===== src/rtl/bcp_scheduler_pkg.sv =====
`default_nettype none
// ============================================================================
//  Module      : bcp_scheduler_pkg
//  Description : Shared definitions for the BCP scheduler: default sizes,
//                the sweep FSM state encoding and the clause record layout.
//  Revision    : 1.0  initial release
// ============================================================================
package bcp_scheduler_pkg;

    localparam int VAR_NUM_DEF    = 8;
    localparam int CLAUSE_NUM_DEF = 8;

    typedef enum logic [2:0] {
        ST_IDLE  = 3'd0,
        ST_LOAD  = 3'd1,
        ST_EVAL  = 3'd2,
        ST_CHECK = 3'd3,
        ST_NEXT  = 3'd4,
        ST_DONE  = 3'd5
    } state_t;

    // One clause slot at the default variable count.
    typedef struct packed {
        logic [VAR_NUM_DEF-1:0] typ;
        logic [VAR_NUM_DEF-1:0] mask;
        logic [VAR_NUM_DEF-1:0] size;
    } clause_t;

endpackage
`default_nettype wire


===== src/rtl/bcp_clause_table.sv =====
`default_nettype none
// ============================================================================
//  Module      : bcp_clause_table
//  Description : Local clause table. Register array with one synchronous
//                write port and one asynchronous read port.
//  Ports       : clock, reset (async, active-low)
//                we, wr_addr, wr_type, wr_mask, wr_size  -- write port
//                rd_addr -> rd_type, rd_mask, rd_size     -- read port
//  Revision    : 1.0  initial release
// ============================================================================
module bcp_clause_table
    import bcp_scheduler_pkg::*;
#(
    parameter int VAR_NUM    = VAR_NUM_DEF,
    parameter int CLAUSE_NUM = CLAUSE_NUM_DEF,
    localparam int IDX_W     = $clog2(CLAUSE_NUM)
) (
    input  logic               clock,
    input  logic               reset,
    input  logic               we,
    input  logic [IDX_W-1:0]   wr_addr,
    input  logic [VAR_NUM-1:0] wr_type,
    input  logic [VAR_NUM-1:0] wr_mask,
    input  logic [VAR_NUM-1:0] wr_size,
    input  logic [IDX_W-1:0]   rd_addr,
    output logic [VAR_NUM-1:0] rd_type,
    output logic [VAR_NUM-1:0] rd_mask,
    output logic [VAR_NUM-1:0] rd_size
);

    // Entry layout: {type, mask, size}
    logic [3*VAR_NUM-1:0] mem [CLAUSE_NUM];

    always_ff @(posedge clock or negedge reset) begin
        if (!reset) begin
            for (int i = 0; i < CLAUSE_NUM; i++) begin
                mem[i] <= '0;
            end
        end else if (we) begin
            mem[wr_addr] <= {wr_type, wr_mask, wr_size};
        end
    end

    assign rd_type = mem[rd_addr][3*VAR_NUM-1:2*VAR_NUM];
    assign rd_mask = mem[rd_addr][2*VAR_NUM-1:VAR_NUM];
    assign rd_size = mem[rd_addr][VAR_NUM-1:0];

endmodule
`default_nettype wire


===== src/rtl/bcp_scheduler.sv =====
`default_nettype none
// ============================================================================
//  Module      : bcp_scheduler
//  Description : Sweeps the local clause table slot by slot, driving an
//                external unit-clause checker (load, then evaluate for
//                max(size,1) cycles, then sample its result). Stops at the
//                first slot reporting a unit clause or after the last slot.
//  Ports       : clock, reset (async, active-low)
//                cfg_we/cfg_addr/cfg_type/cfg_mask/cfg_size -- table write
//                start, abort                               -- sweep control
//                chk_init, chk_en, chk_type/mask/size       -- to checker
//                chk_unit_exist                             -- from checker
//                busy, done, unit_found, unit_idx           -- status/result
//  Options     : BCP_SKIP_EMPTY_EN -- slots with mask==0 are skipped in
//                LOAD (no chk_init, straight to NEXT).
//  Revision    : 1.0  initial release
// ============================================================================
module bcp_scheduler
    import bcp_scheduler_pkg::*;
#(
    parameter int VAR_NUM    = VAR_NUM_DEF,
    parameter int CLAUSE_NUM = CLAUSE_NUM_DEF,
    localparam int IDX_W     = $clog2(CLAUSE_NUM)
) (
    input  logic               clock,
    input  logic               reset,
    input  logic               cfg_we,
    input  logic [IDX_W-1:0]   cfg_addr,
    input  logic [VAR_NUM-1:0] cfg_type,
    input  logic [VAR_NUM-1:0] cfg_mask,
    input  logic [VAR_NUM-1:0] cfg_size,
    input  logic               start,
    input  logic               abort,
    output logic               chk_init,
    output logic               chk_en,
    output logic [VAR_NUM-1:0] chk_type,
    output logic [VAR_NUM-1:0] chk_mask,
    output logic [VAR_NUM-1:0] chk_size,
    input  logic               chk_unit_exist,
    output logic               busy,
    output logic               done,
    output logic               unit_found,
    output logic [IDX_W-1:0]   unit_idx
);

    localparam logic [IDX_W-1:0] LAST_IDX = IDX_W'(CLAUSE_NUM - 1);

    state_t             state;
    state_t             next_state;
    logic [IDX_W-1:0]   idx;
    logic [VAR_NUM-1:0] ecnt;
    logic [IDX_W-1:0]   load_addr;
    logic [VAR_NUM-1:0] rd_type;
    logic [VAR_NUM-1:0] rd_mask;
    logic [VAR_NUM-1:0] rd_size;
    logic               abort_hit;

    // The table is read at the slot about to be loaded so the checker
    // fields are already registered during the LOAD cycle itself.
    assign load_addr = (state == ST_IDLE) ? '0 : idx + 1'b1;
    assign abort_hit = abort && (state != ST_IDLE);
    assign busy      = (state != ST_IDLE);

    bcp_clause_table #(
        .VAR_NUM    (VAR_NUM),
        .CLAUSE_NUM (CLAUSE_NUM)
    ) u_table (
        .clock   (clock),
        .reset   (reset),
        .we      (cfg_we),
        .wr_addr (cfg_addr),
        .wr_type (cfg_type),
        .wr_mask (cfg_mask),
        .wr_size (cfg_size),
        .rd_addr (load_addr),
        .rd_type (rd_type),
        .rd_mask (rd_mask),
        .rd_size (rd_size)
    );

    always_ff @(posedge clock or negedge reset) begin
        if (!reset) begin
            state <= ST_IDLE;
        end else begin
            state <= next_state;
        end
    end

    always_comb begin
        next_state = state;
        chk_init   = 1'b0;
        chk_en     = 1'b0;
        done       = 1'b0;
        case (state)
            ST_IDLE: begin
                if (start) begin
                    next_state = ST_LOAD;
                end
            end
            ST_LOAD: begin
`ifdef BCP_SKIP_EMPTY_EN
                if (chk_mask == '0) begin
                    next_state = ST_NEXT;
                end else begin
                    chk_init   = 1'b1;
                    next_state = ST_EVAL;
                end
`else
                chk_init   = 1'b1;
                next_state = ST_EVAL;
`endif
            end
            ST_EVAL: begin
                chk_en = 1'b1;
                if ((ecnt == chk_size) || (chk_size == '0)) begin
                    next_state = ST_CHECK;
                end
            end
            ST_CHECK: begin
                next_state = chk_unit_exist ? ST_DONE : ST_NEXT;
            end
            ST_NEXT: begin
                next_state = (idx == LAST_IDX) ? ST_DONE : ST_LOAD;
            end
            ST_DONE: begin
                done       = 1'b1;
                next_state = ST_IDLE;
            end
            default: begin
                next_state = ST_IDLE;
            end
        endcase
        // Abort overrides every transition and suppresses the done pulse.
        if (abort_hit) begin
            next_state = ST_IDLE;
            done       = 1'b0;
        end
    end

    always_ff @(posedge clock or negedge reset) begin
        if (!reset) begin
            idx        <= '0;
            ecnt       <= '0;
            chk_type   <= '0;
            chk_mask   <= '0;
            chk_size   <= '0;
            unit_found <= 1'b0;
            unit_idx   <= '0;
        end else begin
            if ((state == ST_IDLE) && (next_state == ST_LOAD)) begin
                idx        <= '0;
                unit_found <= 1'b0;
            end
            if ((state == ST_NEXT) && (next_state == ST_LOAD)) begin
                idx <= idx + 1'b1;
            end
            if (next_state == ST_LOAD) begin
                chk_type <= rd_type;
                chk_mask <= rd_mask;
                chk_size <= rd_size;
            end
            if (state == ST_LOAD) begin
                ecnt <= {{(VAR_NUM-1){1'b0}}, 1'b1};
            end else if ((state == ST_EVAL) && (ecnt != '1)) begin
                ecnt <= ecnt + 1'b1;
            end
            if ((state == ST_CHECK) && (next_state == ST_DONE)) begin
                unit_found <= 1'b1;
                unit_idx   <= idx;
            end
            if (abort_hit) begin
                unit_found <= 1'b0;
            end
        end
    end

endmodule
`default_nettype wire


===== config.mk =====
export PLATFORM = ihp-sg13g2
export DESIGN_NAME = bcp_scheduler
export DESIGN_NICKNAME = d
export VERILOG_FILES = /design/src/rtl/bcp_scheduler_pkg.sv /design/src/rtl/bcp_clause_table.sv /design/src/rtl/bcp_scheduler.sv
export SDC_FILE = /design/constraint.sdc
export NUM_CORES = 1
export LEC_CHECK = 0
export ABC_CLOCK_PERIOD_IN_PS = 1300
export BUFFER_PORTS_ARGS = -buffer_cell sg13g2_buf_2
export CAP_MARGIN = 20
export CORE_ASPECT_RATIO = 2
export CORE_MARGIN = 35
export CORE_UTILIZATION = 35
export CTS_CLUSTER_SIZE = 5
export DETAILED_ROUTE_END_ITERATION = 8
export PLACE_DENSITY = 0.52
export SYNTH_ARGS = -nofsm -noshare
export SYNTH_HDL_FRONTEND = slang
export SYNTH_SLANG_ARGS = --single-unit

===== constraint.sdc =====
create_clock -name clock -period 1.3 [get_ports clock]
set_input_delay 0.065 -clock clock [delete_from_list [all_inputs] [get_ports clock]]
set_output_delay 0.065 -clock clock [all_outputs]
set_load 0.02 [all_outputs]

* Yosys cells after proc, flatten, opt, wreduce, memory -nomap -nowiden
Cells that the tools add are included.
Storage, ports and cells: flip-flop bits (word level) 234, output and inout port bits 32, input bits 33, logic and storage cells 70
Operators by class: magnitude comparators 3, equality and inequality tests 10, bitwise operators 2, $add $sub $neg 2, reduce and logical (&&, ||, !) cells 13, multiplexer cells 24
Operators by type and width (count):
- bitwise mux 192 bit | 1
- binary-select mux 24 bit (select 3 bit) | 1
- demux 24 bit (select 3 bit) | 1
- two-way mux 24 bit | 3
- two-way mux 3 bit | 7
- two-way mux 8 bit | 2
- one-hot mux 3 bit (5 select lines) | 1
- == test 3 bit, second input constant | 4
- adder 8 x 1 -> 8 bit, second input constant | 1
- == test 8 bit | 1
- >= comparator 4 bit, second input constant | 2
- logical NOT 8 bit | 1
- two-way mux 1 bit | 8
- inequality test 8 bit, second input constant | 1
- NOT 3 -> 4 bit | 2
- == test 3 x 1 -> 1 bit, second input constant | 2
- == test 3 x 2 -> 1 bit, second input constant | 2
- logical AND 1 bit | 6
- nonzero test 3 bit | 2
- < comparator 4 x 1 -> 1 bit, second input constant | 1
- nonzero test 2 bit | 2
- adder 3 x 1 -> 3 bit, second input constant | 1
- logical NOT 3 bit | 1
- logical OR 1 bit | 1

* Depth between registers and ports, before layout
Gate-level depths: netlist of run 1.
depth after elaboration 10, gate-level depth with buffers 9, depth with buffers taken out 6

* By module
Synthesis of run 1 repeated with hierarchy kept, for this count alone.
Second synthesis, totals: cells, all modules 701, area, all modules 19806.0 um2
By module, submodules not included:
- bcp_clause_table | sequential area each 9405.8 um2, area each 16151.8 um2, cells an instance 528, times used 1
- bcp_scheduler | sequential area each 2057.5 um2, area each 3654.2 um2, cells an instance 173, times used 1

* Worst setup path after synthesis of run 1
No wires, ideal clock.
kind register -> register, from reg state[2], to reg ecnt[2], setup time 0.129 ns, stages on the path, launching flop included 7, arrival time 0.958 ns, data required time 1.171 ns, clock period less this slack 1.087 ns, slack 0.213 ns, buffers on the path 1, cell sequence dfrbpq_1 > buf_8 > nand2b_1 > nor2_1 > o21ai_1 > or3_2 > a21oi_1
Between the ends: word-level cells in the longest chain between the ends 3, elaborated cells on any way between the ends 5, classes of those cells 2 x eq/ne; 1 x mux; 2 x reduce/logical
RTL lines:
- from (decl) | line bcp_scheduler.sv:48 | state_t state;
- from (signal assigned) | line bcp_scheduler.sv:85 | state <= next_state;
- == test 3 x 2 -> 1 bit | line bcp_scheduler.sv:164 | end else if ((state == ST_EVAL) && (ecnt != '1)) begin
- logical AND 1 bit | line bcp_scheduler.sv:164
- nonzero test 2 bit (no line)
- to (signal assigned) | line bcp_scheduler.sv:163 | ecnt <= {{(VAR_NUM-1){1'b0}}, 1'b1};
- to (signal assigned) | line bcp_scheduler.sv:165 | ecnt <= ecnt + 1'b1;
- to (decl) | line bcp_scheduler.sv:51 | logic [VAR_NUM-1:0] ecnt;
Parallel ways exist; a longest one is shown, timed or not. A chain may end at the register's enable or synchronous reset.

* Worst setup path after layout of run 1
from reg state[2], to reg chk_mask[5]
Between the ends: word-level cells in the longest chain between the ends 6, elaborated cells on any way between the ends 17, classes of those cells 5 x eq/ne; 8 x mux; 1 x bitwise; 3 x reduce/logical
RTL lines:
- logical NOT 3 bit | line bcp_scheduler.sv:60, bcp_scheduler.sv:94
- two-way mux 3 bit | line bcp_scheduler.sv:60 | assign load_addr = (state == ST_IDLE) ? '0 : idx + 1'b1;
- NOT 3 -> 4 bit (not written as such) | line bcp_clause_table.sv:45 | assign rd_mask = mem[rd_addr][2*VAR_NUM-1:VAR_NUM];
- binary-select mux 24 bit (select 3 bit) | line bcp_clause_table.sv:45
- two-way mux 24 bit (not written as such) (2 in series) | line bcp_clause_table.sv:45
- to (signal assigned) | line bcp_scheduler.sv:159 | chk_mask <= rd_mask;
- to (decl) | line bcp_scheduler.sv:37 | output logic [VAR_NUM-1:0] chk_mask,
Parallel ways exist; a longest one is shown, timed or not. The select of a mux whose other input is x is not followed.

==> results of run 1 <==
[worst max-delay path, stage by stage, from the launching register on]
cell      delay (ns)
dfrbpq_2        0.20
nor3_2          0.17
buf_8           0.14
buf_16          0.08
buf_4           0.10
nor3_1          0.04
o21ai_1         0.10
nand2_1         0.10
a221oi_1        0.15
[path summary, 6_finish.rpt]
check,endpoint,depth (start not counted),slack (ns)
worst max-delay path,chk_mask[5]$_DFFE_PN0P_,8,0.08
worst min-delay path,u_table.mem[177]$_DFFE_PN0P_,2,0.05
worst max register to register,chk_mask[5]$_DFFE_PN0P_,8,0.08
worst min register to register,chk_type[4]$_DFFE_PN0P_,2,0.31
max in group asynchronous,u_table.mem[74]$_DFFE_PN0P_,3,0.70
min in group asynchronous,ecnt[2]$_DFFE_PN0P_,1,0.07
[synth_stat cells, drive strengths merged]
library cell,instances
a21oi,51
a221oi,27
a22oi,25
and2,3
and3,2
buf,115
dfrbpq,234
inv,5
mux2,219
mux4,1
nand2,60
nand2b,59
nand3,29
nand3b,1
nand4,1
nor2,85
nor2b,8
nor3,28
nor4,4
o21ai,121
or2,1
or3,1
xnor2,3
xor2,11
[cell families (layout without fill, tap and decap cells)]
logic type | Yosys count | after routing | share of synthesized area
XOR/XNOR | 14 | 14 | 0.00952
multiplexers | 220 | 220 | 0.188
flip-flops | 234 | 234 | 0.537
AND/OR/NAND/NOR | 282 | 282 | 0.110
buffers and inverters | 120 | 348 | 0.0511
AO/OA/AOI/OAI | 224 | 224 | 0.104
[state kept, by name, indices dropped and copies added, names as in the netlist]
signal,flops
chk_mask,8
ecnt,8
unit_idx,3
chk_size,8
idx,3
chk_type,8
state,3
u_table.mem,192
unit_found,1
[cell type report]
type,instances,share of cell area
clock buffers,57,0.0998
inverters,5,0.00112
multi-input cells,740,0.340
repair buffers,285,0.116
clock inverters,1,0.000210
flip-flops and latches,234,0.443
[per-layer routing]
metal	share of wire	wire, um
Metal2	0.59	29200
Metal3	0.39	19500
Metal4	0.023	1150
Metal5	0.00042	21
[power groups by stage]
stage	sequential [mW]	clock (mW)	combinational, mW
4_1_cts	12.8	9.05	5.36
2_1_floorplan	12.7	0	3.23
6_report	12.8	9.01	5.39
3_3_place_gp	12.9	0	5.28
3_5_place_dp	12.9	0	5.32
5_1_grt	13.0	9.34	5.93
[timing repair]
| action | in CTS | in global routing |
|---|---|---|
| endpoints found under the setup margin | 2 | 26 |
| pin swaps | 0 | 5 |
| setup buffers | 0 | 2 |
| endpoints found under the hold margin | 12 | 6 |
| hold buffers | 7 | 3 |
| gates resized for setup | 2 | 16 |
[stage by stage]
step	worst slack [ns]	hold WS [ns]	util	power [mW]
2_1_floorplan	0.213	0.162	-	16.0
3_3_place_gp	0.0367	0.241	0.385	18.2
3_5_place_dp	-0.0143	0.248	0.385	18.2
4_1_cts	0.00900	0.000882	0.430	27.3
5_1_grt	0.00251	0.000561	0.432	28.2
6_report	0.0771	0.0473	0.432	27.2
==> results.cfg, run 1 <==
[global_route]
use_metal4 = 0.000290
metal3_usage = 0.0895
busiest_layer = Metal2
metal2_usage = 0.175
grt_pass1_wl_um = 73100
antenna_found_initial = 0
grt_max_degree = 9
track_usage = 0.0643
overflow = 0
grt_pass1_vias = 9370

[cells_and_area]
final_cell_mix = dfrbpq_1 (232), mux2_1 (219), buf_2 (123)
ff_latch_area_um2 = 11500
mostFrequentLayoutCell = dfrbpq_1
instances_no_fill = 1322
n_antenna_cell = 0
drive_gt1_frac = 0.182
area_growth_pct = 21.3
design_area_um2 = 25900
multi_input_area_um2 = 8800
fillerInstances = 3507
fin_nets = 1355

[cts]
cts_sinks = 234
clock-root-buffer = buf_16
cts_made_buffers = 56
h-tree-depth = 3
clock_path_buffers = 3
insertion_delay_ns = 0.28
clk_pin_slew_ns = 0.02
cts_tree = built

[route]
drt-vias-per-instance = 6.78
drt_wl_total_um = 49900
dr_total_vias = 8962
wl_per_cell_um = 37.7
antenna_left = 0
first_pass_iters = 5
drt-initial-drc-count = 453
drc_errors = 0

[sta]
maxSlewViolCount = 0
slew_headroom = 0.878
setup_viol_count_final = 0
min_period_ns = 1.22
finalHoldViolCount = 0
drv_fanout = 0
rsz0062_at_grt = no
tightest_slew_ns = 0.305
fin_skew_ns = 0.00910
fin_crit_sh = 0.941
tns_ns = 0
fmax_ghz = 0.818

[worst_hold_path]
hp-start = cfg_mask[1]
hold_path.class = in2reg

[worst_setup_path]
worstPathRequired_ns = 1.44
crit_fanout = 8
r2r-start = state[2]$_DFF_PN0_
startpoint_type = register
arrival_ns = 1.36
crit_start = state[2]$_DFF_PN0_
end_kind = register
crit_type = reg2reg

[logic_synthesis]
synth_top_area_cell = dfrbpq_1
seq_area_frac_synth = 0.537
ys_ff_latch = 234
yosysTopAreaCellShare = 0.537
yosys_warnings = 1
syn-num-nets = 1127
synth_area_um2 = 21400
netlist-cell-type-count = 33
syn_area_per_cell_um2 = 19.5
synth_cells = 1094
synthTopCellsByArea = dfrbpq_1 (54%), mux2_1 (19%), o21ai_1 (5.1%)

[pwr]
vdd_drop_max_mv = 20.9
p_sw_mw = 6.22
seqPwrFrac = 0.471
p_sw_frac = 0.229
internal_power_mw = 21.0
p_per_area_nw_per_um2 = 1050
power_frac_comb = 0.198
clockPowerShare = 0.331
p_leak_nw = 2330

[die]
tapCellCount = 0
die_w_um = 245
start_util = 0.356
dieArea_um2 = 103000
io_pins = 65
core_area_um2 = 59900
rows = 91
die_h_um = 419

[outcome]
run_status = completed

[place]
placed_cells = 1252
port_buffers = 64
placed_cell_area_um2 = 23100
place_congestion = 0.489
post-dp-hpwl_um = 37600

[flow_run]
drv_cap = 0
No activity file was read; power rests on OpenSTA's default activity.
==> run 2: changes to the inputs <==
- MAX_ROUTING_LAYER: not set -> Metal4
- SETUP_SLACK_MARGIN: not set -> 0.4
==> run 2 against run 1 <==
Combinational power is 35% higher. Clock power is 1% higher. Sequential power hardly changed. Clock skew rose by 0.0019 ns.
==> results.cfg, run 2 (synthesis gave the netlist of run 1 again) <==
[cts]
h-tree-depth = 3
insertion_delay_ns = 0.28
clock-root-buffer = buf_16
clock_path_buffers = 3
cts_made_buffers = 56
cts_sinks = 234
clk_pin_slew_ns = 0.02
cts_tree = built

[cells_and_area]
drive_gt1_frac = 0.249
fin_nets = 1405
max_flop_register = u_table.mem
n_antenna_cell = 0
area_growth_pct = 29.3
fillerInstances = 3432
largest_reg_flops = 192
multi_input_area_um2 = 8960
mostFrequentLayoutCell = dfrbpq_1
ff_latch_area_um2 = 11500
fin_util = 0.461
final_cell_mix = dfrbpq_1 (224), mux2_1 (219), buf_2 (139)

[sta]
fmax_ghz = 0.827
slew_headroom = 0.838
worst_slack_ns = 0.0912
tightest_slew_ns = 0.407
min_period_ns = 1.21
drv_fanout = 0
setup_viol_count_final = 0
finalHoldViolCount = 0
fin_crit_sh = 0.930
fin_skew_ns = 0.0110
maxSlewViolCount = 0
rsz0062_at_grt = yes

[worst_hold_path]
worst_hold_path.endpoint = u_table.mem[126]$_DFFE_PN0P_
hold_depth = 2
hp-start = cfg_size[6]
hold_path.class = in2reg

[outcome]
run_status = completed

[place]
place_congestion = 0.600
post-dp-hpwl_um = 39400
pre_cts_ws_ns = -0.00187
port_buffers = 64

[route]
dr_total_vias = 9344
drt-initial-drc-count = 531
drt-vias-per-instance = 6.77
drt_wl_total_um = 53100
drc_errors = 0
first_pass_iters = 5
wl_per_cell_um = 38.4
antenna_left = 0

[worst_setup_path]
r2r-end = chk_type[3]$_DFFE_PN0P_
reg2reg_slack_ns = 0.09
cp_slowest_cell = dfrbpq_2
crit_buf_inv = 3
path_cells = nor3_2, buf_8, nor3_2, buf_8, buf_8, a22oi_1, a21oi_2, a221oi_1
crit_fanout = 7
r2r-start = state[1]$_DFF_PN0_
startpoint_type = register
arrival_ns = 1.35
crit_type = reg2reg
worst_path_largest_cell_delay_ns = 0.19
reg2regPathDepth = 8
worstPathRequired_ns = 1.44
cpMostUsedCell = buf_8
end_kind = register
crit_family = buffers and inverters

[die]
dieArea_um2 = 103000
tapCellCount = 0
io_pins = 65
rows = 91
core_area_um2 = 59900
die_h_um = 419
die_w_um = 245
start_util = 0.356

[pwr]
vdd_drop_max_mv = 13.4
p_per_area_nw_per_um2 = 1060
power_mw = 29.3
p_leak_nw = 2270

[global_route]
grt_pass1_vias = 9340
grt_max_degree = 9
track_usage = 0.0925
grt_pass1_wl_um = 76500
antenna_found_initial = 0
overflow = 0

[flow_run]
drv_cap = 0
run 2: cell count changes in the layout (fill, tap and decap cells not counted), moves of 6 or more:
cell,delta
a21oi_1,-12
a21oi_2,+12
buf_16,+15
buf_2,+16
buf_8,+37
dfrbpq_1,-8
dfrbpq_2,+8
dlygate4sd3_1,-9
nor2_1,-6
nor2_2,+6
run 2: final cells by class:
cell class / instances / share of cell area
inverter: 5 / 0.00145
timing repair buffer: 335 / 0.162
sequential: 234 / 0.416
multi-input combinational: 740 / 0.325
clock buffer: 66 / 0.0960
clock inverter: 1 / 0.000197
run 2: worst max path at each step:
stage / from / end / slack, ns / cells past startpoint
final: state[1]$_DFF_PN0_ / chk_type[3]$_DFFE_PN0P_ / 0.09 / 8
after detailed placement: idx[2]$_DFFE_PN0P_ / chk_mask[4]$_DFFE_PN0P_ / -0.002 / 8
after CTS: idx[2]$_DFFE_PN0P_ / chk_mask[4]$_DFFE_PN0P_ / 0.11 / 8
after global routing: state[0]$_DFF_PN0_ / chk_mask[0]$_DFFE_PN0P_ / 0.02 / 8
after global placement: idx[1]$_DFFE_PN0P_ / chk_type[3]$_DFFE_PN0P_ / 0.02 / 7
after floorplan: state[0]$_DFF_PN0_ / chk_type[3]$_DFFE_PN0P_ / 0.29 / 8
run 2: stage by stage:
stage | TNS, ns | cells | hold slack, ns | area [um^2]
after floorplan | 0 | 1094 | 0.162 | 21500
after global placement | 0 | 1250 | 0.259 | 23200
after detailed placement | -0.00187 | 1250 | 0.256 | 23200
after CTS | 0 | 1355 | 0.000766 | 27000
after global routing | 0 | 1381 | 0.00278 | 27600
final | 0 | 1381 | 0.0508 | 27600
run 2: routing by layer:
layer,vias to the layer above,routed length (um),GRT usage,part of all wire
Metal1,4625,-,-,-
Metal3,236,20100,0.0910,0.38
Metal5,-,0,-,0
Metal2,4483,31300,0.186,0.59
Metal4,0,1650,0.00108,0.031
run 2: what timing repair did:
| item | CTS | global route |
|---|---|---|
| gates resized for setup | 114 | 62 |
| setup buffers | 37 | 26 |
| hold buffers | 1 | 0 |
| setup endpoints to repair | 45 | 45 |
| hold endpoints to repair | 2 | 0 |
| pin swaps | 43 | 48 |
run 2: power breakdown:
| group | switching, mW | internal (mW) | total (mW) |
|---|---|---|---|
| Combinational | 3.24 | 4.03 | 7.28 |
| Sequential | 0.848 | 12.0 | 12.8 |
| Clock | 2.70 | 6.44 | 9.13 |
==> run 3: changes to the inputs <==
- ABC_CLOCK_PERIOD_IN_PS: 1300 -> 1100
- PLACE_DENSITY: 0.52 -> 0.54
- clock period: 1.3 -> 1.1 ns (I/O delays scaled with it)
==> run 3 against run 2 <==
The run now ends with negative setup slack unresolved. Critical path depth unchanged. Sequential power increased by 20%. Setup slack worse by 0.16 ns. Final cell count rose by 0.22%. Sequential share of layout area fell by 0.43 points. Utilization increased by 0.64 points.
==> results.cfg, run 3 (synthesis gave the netlist of run 1 again) <==
[cells_and_area]
ff_latch_area_um2 = 11500
fin_nets = 1403
final_cell_mix = mux2_1 (219), dfrbpq_1 (202), o21ai_1 (121)
max_flop_register = u_table.mem
fillerInstances = 3396
n_antenna_cell = 0
multi_input_area_um2 = 8940
fin_util = 0.467
mostFrequentLayoutCell = mux2_1
largest_reg_flops = 192
drive_gt1_frac = 0.267
area_growth_pct = 31.1

[pwr]
clockPowerShare = 0.313
p_sw_frac = 0.230
p_per_area_nw_per_um2 = 1230
internal_power_mw = 26.6
seqPwrFrac = 0.445
p_sw_mw = 7.92
p_leak_nw = 2250
vdd_drop_max_mv = 19.7
power_frac_comb = 0.242

[place]
place_congestion = 0.607
port_buffers = 64
post-dp-hpwl_um = 39400

[sta]
worst_slack_ns = -0.0706
min_period_ns = 1.17
tightest_slew_ns = 0.276
fin_skew_ns = 0.00768
fin_crit_sh = 1.06
setup_viol_count_final = 25
fin_hold_ws_ns = 0.0349
slew_headroom = 0.890
fmax_ghz = 0.854
maxSlewViolCount = 0
finalHoldViolCount = 0
drv_fanout = 0
rsz0062_at_grt = yes

[cts]
cts_made_buffers = 56
h-tree-depth = 3
clk_pin_slew_ns = 0.02
clock-root-buffer = buf_16
clock_path_buffers = 3
cts_sinks = 234
cts_tree = built
insertion_delay_ns = 0.27

[global_route]
grt_pass1_wl_um = 75300
track_usage = 0.0910
grt_pass1_vias = 9436
overflow = 0
antenna_found_initial = 0
grt_max_degree = 9

[route]
antenna_left = 0
wl_per_cell_um = 37.4
first_pass_iters = 5
drt_wl_total_um = 51700
drc_errors = 0
drt-initial-drc-count = 551
dr_total_vias = 9301
drt-vias-per-instance = 6.72

[die]
rows = 91
core_area_um2 = 59900
dieArea_um2 = 103000
start_util = 0.356
die_h_um = 419
tapCellCount = 0
io_pins = 65
die_w_um = 245

[worst_setup_path]
crit_fanout = 5
crit_path_end = chk_mask[5]$_DFFE_PN0P_
r2r-end = chk_mask[5]$_DFFE_PN0P_
reg2regPathDepth = 8
end_kind = register
startpoint_type = register
r2r-start = idx[2]$_DFFE_PN0P_
worstPathRequired_ns = 1.22
reg2reg_slack_ns = -0.07
crit_type = reg2reg
arrival_ns = 1.30
crit_start = idx[2]$_DFFE_PN0P_

[outcome]
run_status = finished, violations left
violations = negative setup slack

[worst_hold_path]
hp-start = cfg_mask[0]
hold_path.class = in2reg

[flow_run]
drv_cap = 0
## run 3: repair_timing
item                                    4_1_cts  5_1_grt
setup buffers                                20       14
pin swaps                                    29       34
gates resized for setup                     102       71
endpoints found under the setup margin       57       84
hold buffers                                  0        0
## run 3: final cells by class
cell class              count  share of cell area
flip-flops and latches    234               0.412
multi-input cells         740               0.319
repair buffers            333               0.172
clock buffers              71              0.0960
inverters                   5             0.00117
clock inverters             1            0.000194
## run 3: through the flow
| stage | TNS (ns) | cell area, um^2 | std cells | power [mW] | worst slack (ns) |
|---|---|---|---|---|---|
| finish | -0.952 | 28000 | 1384 | 34.5 | -0.0706 |
| global route | -3.65 | 28000 | 1384 | 35.8 | -0.178 |
| CTS | -1.00 | 27400 | 1370 | 34.0 | -0.0855 |
| detailed placement | -2.45 | 23900 | 1278 | 22.1 | -0.158 |
| global placement | -2.00 | 23900 | 1277 | 22.0 | -0.137 |
| floorplan | 0 | 21900 | 1094 | 19.3 | 0.0881 |
## run 3: worst min-delay path by stage
stage                                   endpoint  cells past startpoint
global placement          unit_found$_DFFE_PN0P_                      2
finish              u_table.mem[104]$_DFFE_PN0P_                      2
floorplan                chk_mask[0]$_DFFE_PN0P_                      0
detailed placement        unit_found$_DFFE_PN0P_                      2
CTS                  u_table.mem[65]$_DFFE_PN0P_                      2
global route        u_table.mem[141]$_DFFE_PN0P_                      2
## run 3: routing by layer
metal	wire (um)	part of all wire	track usage
Metal2	31200	0.60	0.187
Metal3	18500	0.36	0.0850
Metal4	2050	0.040	0.00199
Metal5	0	0	-
## run 3: critical path, cell delays in order (launching register included)
cell and delay (ns):
dfrbpq_2 0.25, buf_16 0.12, buf_4 0.11, buf_2 0.10, mux2_1 0.11, nand2_1 0.06, nand3_1 0.05, nand2_1 0.05
a221oi_1 0.16
## run 3: power by group through the flow
stage | clock network, mW | registers (mW) | logic, mW
floorplan | 0 | 15.1 | 4.19
global placement | 0 | 15.3 | 6.70
detailed placement | 0 | 15.3 | 6.80
CTS | 10.9 | 15.3 | 7.88
global route | 11.2 | 15.6 | 9.04
finish | 10.8 | 15.4 | 8.36
